--- config.mk ---
export PLATFORM = ihp-sg13g2
export DESIGN_NAME = ixu_wb_regfile
export DESIGN_NICKNAME = d
export VERILOG_FILES = /design/src/rtl/ixu_pkg.sv /design/src/rtl/ixu_scoreboard.sv /design/src/rtl/ixu_wb_regfile.sv
export SDC_FILE = /design/constraint.sdc
export NUM_CORES = 2
export LEC_CHECK = 0
export BUFFER_PORTS_ARGS = -buffer_cell sg13g2_buf_2
export CORE_MARGIN = 25
export CORE_UTILIZATION = 50
export CTS_BUF_LIST = sg13g2_buf_8
export CTS_CLUSTER_SIZE = 6
export DETAILED_ROUTE_END_ITERATION = 10
export PLACE_DENSITY = 0.67
export SYNTH_ARGS = -nofsm -noshare
export SYNTH_HDL_FRONTEND = slang
export SYNTH_HIERARCHICAL = 1
export SYNTH_SLANG_ARGS = --single-unit
--- constraint.sdc ---
create_clock -name clk -period 20.8 [get_ports clk]
set_input_delay 1.04 -clock clk [delete_from_list [all_inputs] [get_ports clk]]
set_output_delay 1.04 -clock clk [all_outputs]
set_load 0.01 [all_outputs]
--- src/rtl/ixu_pkg.sv ---
// Shared integer-unit definitions.
// Register-file geometry, address type and a one-hot decode helper.
package ixu_pkg;

   localparam int XLEN       = 32;
   localparam int NUM_REGS   = 32;
   localparam int REG_ADDR_W = 5;
   localparam int NUM_LANES  = 2;
   localparam int NUM_RS     = 4;

   typedef logic [REG_ADDR_W-1:0] reg_addr_t;

   function automatic logic [NUM_REGS-1:0] rd_dec(
      input reg_addr_t a,
      input logic      en
   );
      logic [NUM_REGS-1:0] m;
      m    = '0;
      m[a] = en;
      return m;
   endfunction

endpackage

--- src/rtl/ixu_scoreboard.sv ---
// Busy scoreboard for in-flight register writes.
// Issue sets, commit clears; a same-cycle issue wins over a commit.
module ixu_scoreboard
   import ixu_pkg::*;
(
   input  logic      clk,
   input  logic      rst,
   input  logic      stall,
   input  logic      cmt0,
   input  logic      cmt1,
   input  reg_addr_t cmt0_rd,
   input  reg_addr_t cmt1_rd,
   input  logic      iss0_valid,
   input  logic      iss1_valid,
   input  reg_addr_t iss0_rd,
   input  reg_addr_t iss1_rd,
   input  reg_addr_t rs_addr [NUM_RS],
   output logic      rs_busy [NUM_RS]
);

   logic [NUM_REGS-1:0] busy;
   logic [NUM_REGS-1:0] set_m;
   logic [NUM_REGS-1:0] clr_m;
   logic                iss0_en;
   logic                iss1_en;

   assign iss0_en = !rst && !stall && iss0_valid && (iss0_rd != '0);
   assign iss1_en = !rst && !stall && iss1_valid && (iss1_rd != '0);

   assign set_m = rd_dec(iss0_rd, iss0_en) | rd_dec(iss1_rd, iss1_en);
   assign clr_m = rd_dec(cmt0_rd, cmt0) | rd_dec(cmt1_rd, cmt1);

   // Scoreboard update; entry 0 is never set so it stays 0.
   always_ff @(posedge clk or posedge rst) begin
      if (rst) begin
         busy <= '0;
      end else begin
         busy <= (busy & ~clr_m) | set_m;
      end
   end

   // Busy lookup that already sees this cycle's commits.
   always_comb begin
      for (int i = 0; i < NUM_RS; i++) begin
         rs_busy[i] = busy[rs_addr[i]]
                    & ~(clr_m[rs_addr[i]] & ~set_m[rs_addr[i]]);
      end
   end

endmodule

--- src/rtl/ixu_wb_regfile.sv ---
// Dual-lane writeback register file with zero-cycle bypass.
// Lane 1 is the later slot, so it wins on a same-rd collision.
module ixu_wb_regfile
   import ixu_pkg::*;
(
   input  logic            clk,
   input  logic            rst,
   input  logic            stall,
   input  logic            wb0_is_nop,
   input  logic            wb1_is_nop,
   input  reg_addr_t       wb0_rd,
   input  reg_addr_t       wb1_rd,
   input  logic [XLEN-1:0] wb0_data,
   input  logic [XLEN-1:0] wb1_data,
   input  logic            iss0_valid,
   input  logic            iss1_valid,
   input  reg_addr_t       iss0_rd,
   input  reg_addr_t       iss1_rd,
   input  reg_addr_t       rs_addr [NUM_RS],
   output logic [XLEN-1:0] rs_data [NUM_RS],
   output logic            rs_busy [NUM_RS],
   output logic [XLEN-1:0] retire_count
);

   logic [XLEN-1:0] regs [NUM_REGS];
   logic            ret0;
   logic            ret1;
   logic            cmt0;
   logic            cmt1;
   logic [1:0]      n_ret;

   // rd=0 still retires, but only a nonzero rd writes and bypasses.
   assign ret0  = !rst && !stall && !wb0_is_nop;
   assign ret1  = !rst && !stall && !wb1_is_nop;
   assign cmt0  = ret0 && (wb0_rd != '0);
   assign cmt1  = ret1 && (wb1_rd != '0);
   assign n_ret = {1'b0, ret0} + {1'b0, ret1};

   // Storage write; lane 1 assigned last so it takes priority.
   always_ff @(posedge clk or posedge rst) begin
      if (rst) begin
         for (int i = 0; i < NUM_REGS; i++) begin
            regs[i] <= '0;
         end
      end else begin
         if (cmt0) regs[wb0_rd] <= wb0_data;
         if (cmt1) regs[wb1_rd] <= wb1_data;
      end
   end

   // Retired-writeback counter, wraps naturally.
   always_ff @(posedge clk or posedge rst) begin
      if (rst) begin
         retire_count <= '0;
      end else begin
         retire_count <= retire_count + XLEN'(n_ret);
      end
   end

   // Read ports with same-cycle bypass, lane 1 checked first.
   always_comb begin
      for (int i = 0; i < NUM_RS; i++) begin
         if (cmt1 && (wb1_rd == rs_addr[i])) begin
            rs_data[i] = wb1_data;
         end else if (cmt0 && (wb0_rd == rs_addr[i])) begin
            rs_data[i] = wb0_data;
         end else begin
            rs_data[i] = regs[rs_addr[i]];
         end
      end
   end

   ixu_scoreboard u_sb (
      .clk        (clk),
      .rst        (rst),
      .stall      (stall),
      .cmt0       (cmt0),
      .cmt1       (cmt1),
      .cmt0_rd    (wb0_rd),
      .cmt1_rd    (wb1_rd),
      .iss0_valid (iss0_valid),
      .iss1_valid (iss1_valid),
      .iss0_rd    (iss0_rd),
      .iss1_rd    (iss1_rd),
      .rs_addr    (rs_addr),
      .rs_busy    (rs_busy)
   );

endmodule

== Word-level counts from Yosys, hierarchy flattened ==
Cells that the tools add are included.
Operators by class
  eq/ne operators: 8
  $lt $le $gt $ge: 20
  reductions and logical operators: 31
  mux-type cells: 60
  $add $sub $neg: 2
  bitwise logic cells: 31
Operators by type and width (count)
  bitwise mux 1024 bit: 2
  two-way mux 1024 bit: 2
  binary-select mux 32 bit (select 5 bit): 4
  two-way mux 32 bit: 18
  demux 32 bit (select 5 bit): 2
  bitwise AND 32 bit: 5
  OR 32 bit: 3
  binary-select mux 1 bit (select 5 bit): 12
  < comparator 5 x 6 -> 1 bit (second input constant): 8
  == test 5 bit: 8
  greater-or-equal comparator 6 bit (second input constant): 6
  NOT 5 -> 6 bit: 6
  adder 32 x 2 -> 32 bit: 1
  NOT 32 bit: 1
  logical AND 1 bit: 23
  demux 1 bit (select 5 bit): 4
  greater-or-equal comparator 5 x 1 -> 1 bit (second input constant): 4
  nonzero test 5 bit: 4
  two-way mux 1 bit: 16
  < comparator 6 x 1 -> 1 bit (second input constant): 2
  bitwise AND 1 bit: 8
  NOT 1 bit: 8
  logical NOT 1 bit: 4
  adder 1 x 1 -> 2 bit: 1
Storage, ports and cells
  logic and storage cells: 186
  input port bits: 111
  bits in registers: 1088
  output and inout port bits: 164

== Longest topological paths before layout ==
  depth after elaboration: 12
  gate-level depth with buffers: 15
  gate-level depth less buffers: 11

== By module ==
Netlist, hierarchy kept.
Modules (own cells, without submodules)
  ixu_wb_regfile: seq. area each 50164.5 um^2, cells an instance 9357, times used 1, area each 164097.9 um^2
  ixu_scoreboard: seq. area each 1567.6 um^2, cells an instance 556, times used 1, area each 8364.3 um^2

== Worst setup path before layout ==
No wires, ideal clock.
  path type: input -> output
  start point: in rst
  end point: out rs_busy[3] (netlist bit)
  data arrival time: 2.757 ns
  required time: 19.760 ns
  path slack: 17.003 ns
  path buffers: 4
  cell stages on the path: 15
  cells stage by stage: buf_8 -> or3_1 -> buf_4 -> a21o_2 -> buf_8 -> inv_8 -> nor2b_1 -> and2_1 -> buf_1 -> a22oi_1 -> nand2b_1 -> mux4_1 -> mux2_1 -> and4_1 -> or4_1
RTL lines
  start, declared: line ixu_wb_regfile.sv:7  | input logic rst,
  end, declared: line ixu_wb_regfile.sv:21  | output logic rs_busy [NUM_RS],

==> flow_summary.toml <==
[timing]
grt_setup_unrepaired = "no"
post-route-period-util = 0.319
final.min_clock_period_ns = 6.64
max_slew_margin = 0.294
final_hold_viol_count = 0
fin_tns_setup_ns = 0
tightestPinTransition_ns = 1.77
drv_fanout = 1
hold_slack_ns = 0.284
worst_clock_skew_ns = 0.00147
slew_violations = 0
max_freq_mhz = 151
setup_viol_count_final = 0

[global_route]
antenna_found_initial = 7
first_pass_grt_wire_length_mm = 778
global_route.usage.total = 0.174
grt_overflow_total = 0
pin_count_of_the_biggest_net_entering_global_routing = 17
vias_in_the_first_global_route = 80000

[floorplan]
floorplan.die_area_um2 = 406000
die_w_um = 637
io-pin-count = 275
initial_core_util = 0.505
fp-row-count = 154
tapCellCount = 0
die_y_um = 637
floorplan.core_area_um2 = 341000

[final_layout]
finalCoreUtilization = 0.497
design_area_um2 = 170000
fillCellCount = 19100
synthToLayoutAreaGrowth_pct = -1.59
final_net_count = 9918
final_layout_size_suffix_gt1_frac = 0.0585

[synth]
postSynthCellCount = 9913
syn_area_um2 = 172000
postSynthRegisterBits = 1056
synth-warning-count = 4
synth_nets = 10000
distinct_cell_type_count_after_synthesis = 45
synth_seq_area_share = 0.300
syn_avg_cell_area_um2 = 17.4

[pwr]
cellPowerDensity_nw_per_um2 = 38.4
p_leak_nw = 11700
ir_drop_uv = 1280

[clock_network]
tritoncts.num_buffers = 226
number_of_cells_upsized_or_downsized_after_cts = 0
cts_max_level = 5
cts.repair_timing.setup_buffer_count = 0
clock_sinks = 1056
clk_transition_reported_paths_ns = 0.03
clock_tree_from_tritoncts = "done"
clock-root-buffer = "buf_8"
insertion_delay_ns = 0.50
cts.path.max_buffers = 4
cts.hold.buffers_added = 0

[critical_path]
cp-start-kind = "input pin"
cp.required_ns = 19.76
critical_path_class = "in2out"
timing.critical_path.arrival_ns = 5.60
critical_path_peak_fanout = 8
timing.critical_path.to_type = "primary output"

[routing]
dr.pass1.iters = 5
drt_first_iter_violations = 10800
drtAntennaViolNets = 0
route.detailed.drc = 0
routed-via-count = 87900
wire_per_inst_um = 58.5
routed_wirelength_mm = 575
number_of_vias_per_cell_after_detailed_routing = 8.94

[worst_hold_path]
hold_path.class = "reg2reg"

[outcome]
run_status = "finished, violations left"
violations = "fanout limit"

[placed_design]
placed_inst_area_um2 = 164000
port_buffers = 274
post-dp-hpwl_mm = 447
gpl.final_weighted_congestion = 0.632

[job]
timing.max_cap.violations = 0
critical path, cell delays in order:
cell and delay, ns:
buf_2 0.14, buf_1 0.13, buf_1 0.22, buf_1 0.21, buf_1 0.35, buf_1 0.19
buf_1 0.27, buf_1 0.27, buf_1 0.28, buf_1 0.30, buf_1 0.27, buf_1 0.27
buf_1 0.38, mux4_1 0.26, mux2_1 0.10, a221oi_1 0.13, a221oi_1 0.54, buf_2 0.21
cells by family (layout without fill, tap and decap cells):
group	count (synthesis)	after routing	synth area share
simple gates	2331	2331	0.112
other cells	0	4	0
mux	1983	1983	0.324
compound gates	2163	2163	0.124
buf+inv	2307	2219	0.134
xor+xnor	73	73	0.00614
flops	1056	1056	0.300
synth_stat cells (all sizes together):
cell,instances,area [µm²]
a21o,39,497
a21oi,995,9030
a221oi,215,3120
a22oi,242,2630
and2,124,1130
and3,31,394
and4,7,102
buf,2196,22500
dfrbpq,1056,51700
inv,111,633
mux2,983,17800
mux4,1000,38100
nand2,617,4490
nand2b,162,1480
nand3,48,435
nand3b,17,216
nand4,26,283
nor2,778,5720
nor2b,364,3310
nor3,94,991
nor4,25,305
o21ai,672,6100
or2,26,238
or3,8,102
or4,4,58.1
xnor2,44,639
xor2,29,421
metrics by stage:
step                std cells  power, mW  worst slack (ns)
detailed placement       9579       4.96             14.37
finish                   9829       6.52             14.16
CTS                      9825       6.41             14.38
global placement         9579       4.91             14.43
global route             9828       6.65             14.13
floorplan                9913       4.81              2.34
placed cells by master (no fill, tap or decap), types with 17 or more instances in the layout:
cell type     n
nor4_1       22
o21ai_1     672
nor3_1       75
a221oi_1    215
nand3_1      48
a22oi_1     242
a21o_1       38
and2_1      123
inv_1       109
and3_1       30
or2_1        25
nor2_1      759
xor2_1       29
xnor2_1      44
a21oi_1     994
buf_1      1588
buf_2       274
nor2_2       19
nor3_2       19
dfrbpq_1   1056
mux4_1     1000
nand3b_1     17
buf_8       241
nand2_1     614
nand2b_1    160
nand4_1      26
mux2_1      983
nor2b_1     362
routing by layer:
layer   vias up  routed length (µm)  GRT usage
Metal1    36800                   -          -
Metal2    42900              231000      0.380
Metal3     7664              258000      0.284
Metal4      580               77000     0.0378
Metal5        -                9490    0.00717
report_power, final:
group | switching [mW] | internal, mW
registers | 0.331 | 3.20
clock network | 0.653 | 0.852
logic | 0.669 | 0.800
state kept, by name (all words and copies together) (netlist names):
signal / count
regs: 992
retire_count: 32
u_sb/busy: 32
final cells by class:
class | count | area, µm² | area share
clock inverter | 5 | 29.0 | 0.000171
clock buffer | 241 | 5680 | 0.0335
inverter | 111 | 633 | 0.00373
sequential | 1056 | 51700 | 0.305
antenna | 4 | 21.8 | 0.000128
timing repair buffer | 1862 | 14000 | 0.0825
multi-input combinational | 6550 | 97600 | 0.575
worst paths after layout:
check | depth (start not counted) | slack [ns] | to | start
max | 18 | 14.16 | rs_data[46] | rs_addr[7]
min | 1 | 0.28 | retire_count[31] | retire_count[31]
max reg2reg | 6 | 19.22 | retire_count[29] | retire_count[12]
min reg2reg | 1 | 0.28 | retire_count[31] | retire_count[31]
max in group asynchronous | 12 | 17.21 | regs[210] | rst
min in group asynchronous | 3 | 1.07 | u_sb/busy[30] | rst
(Power assumes the default switching activity.)
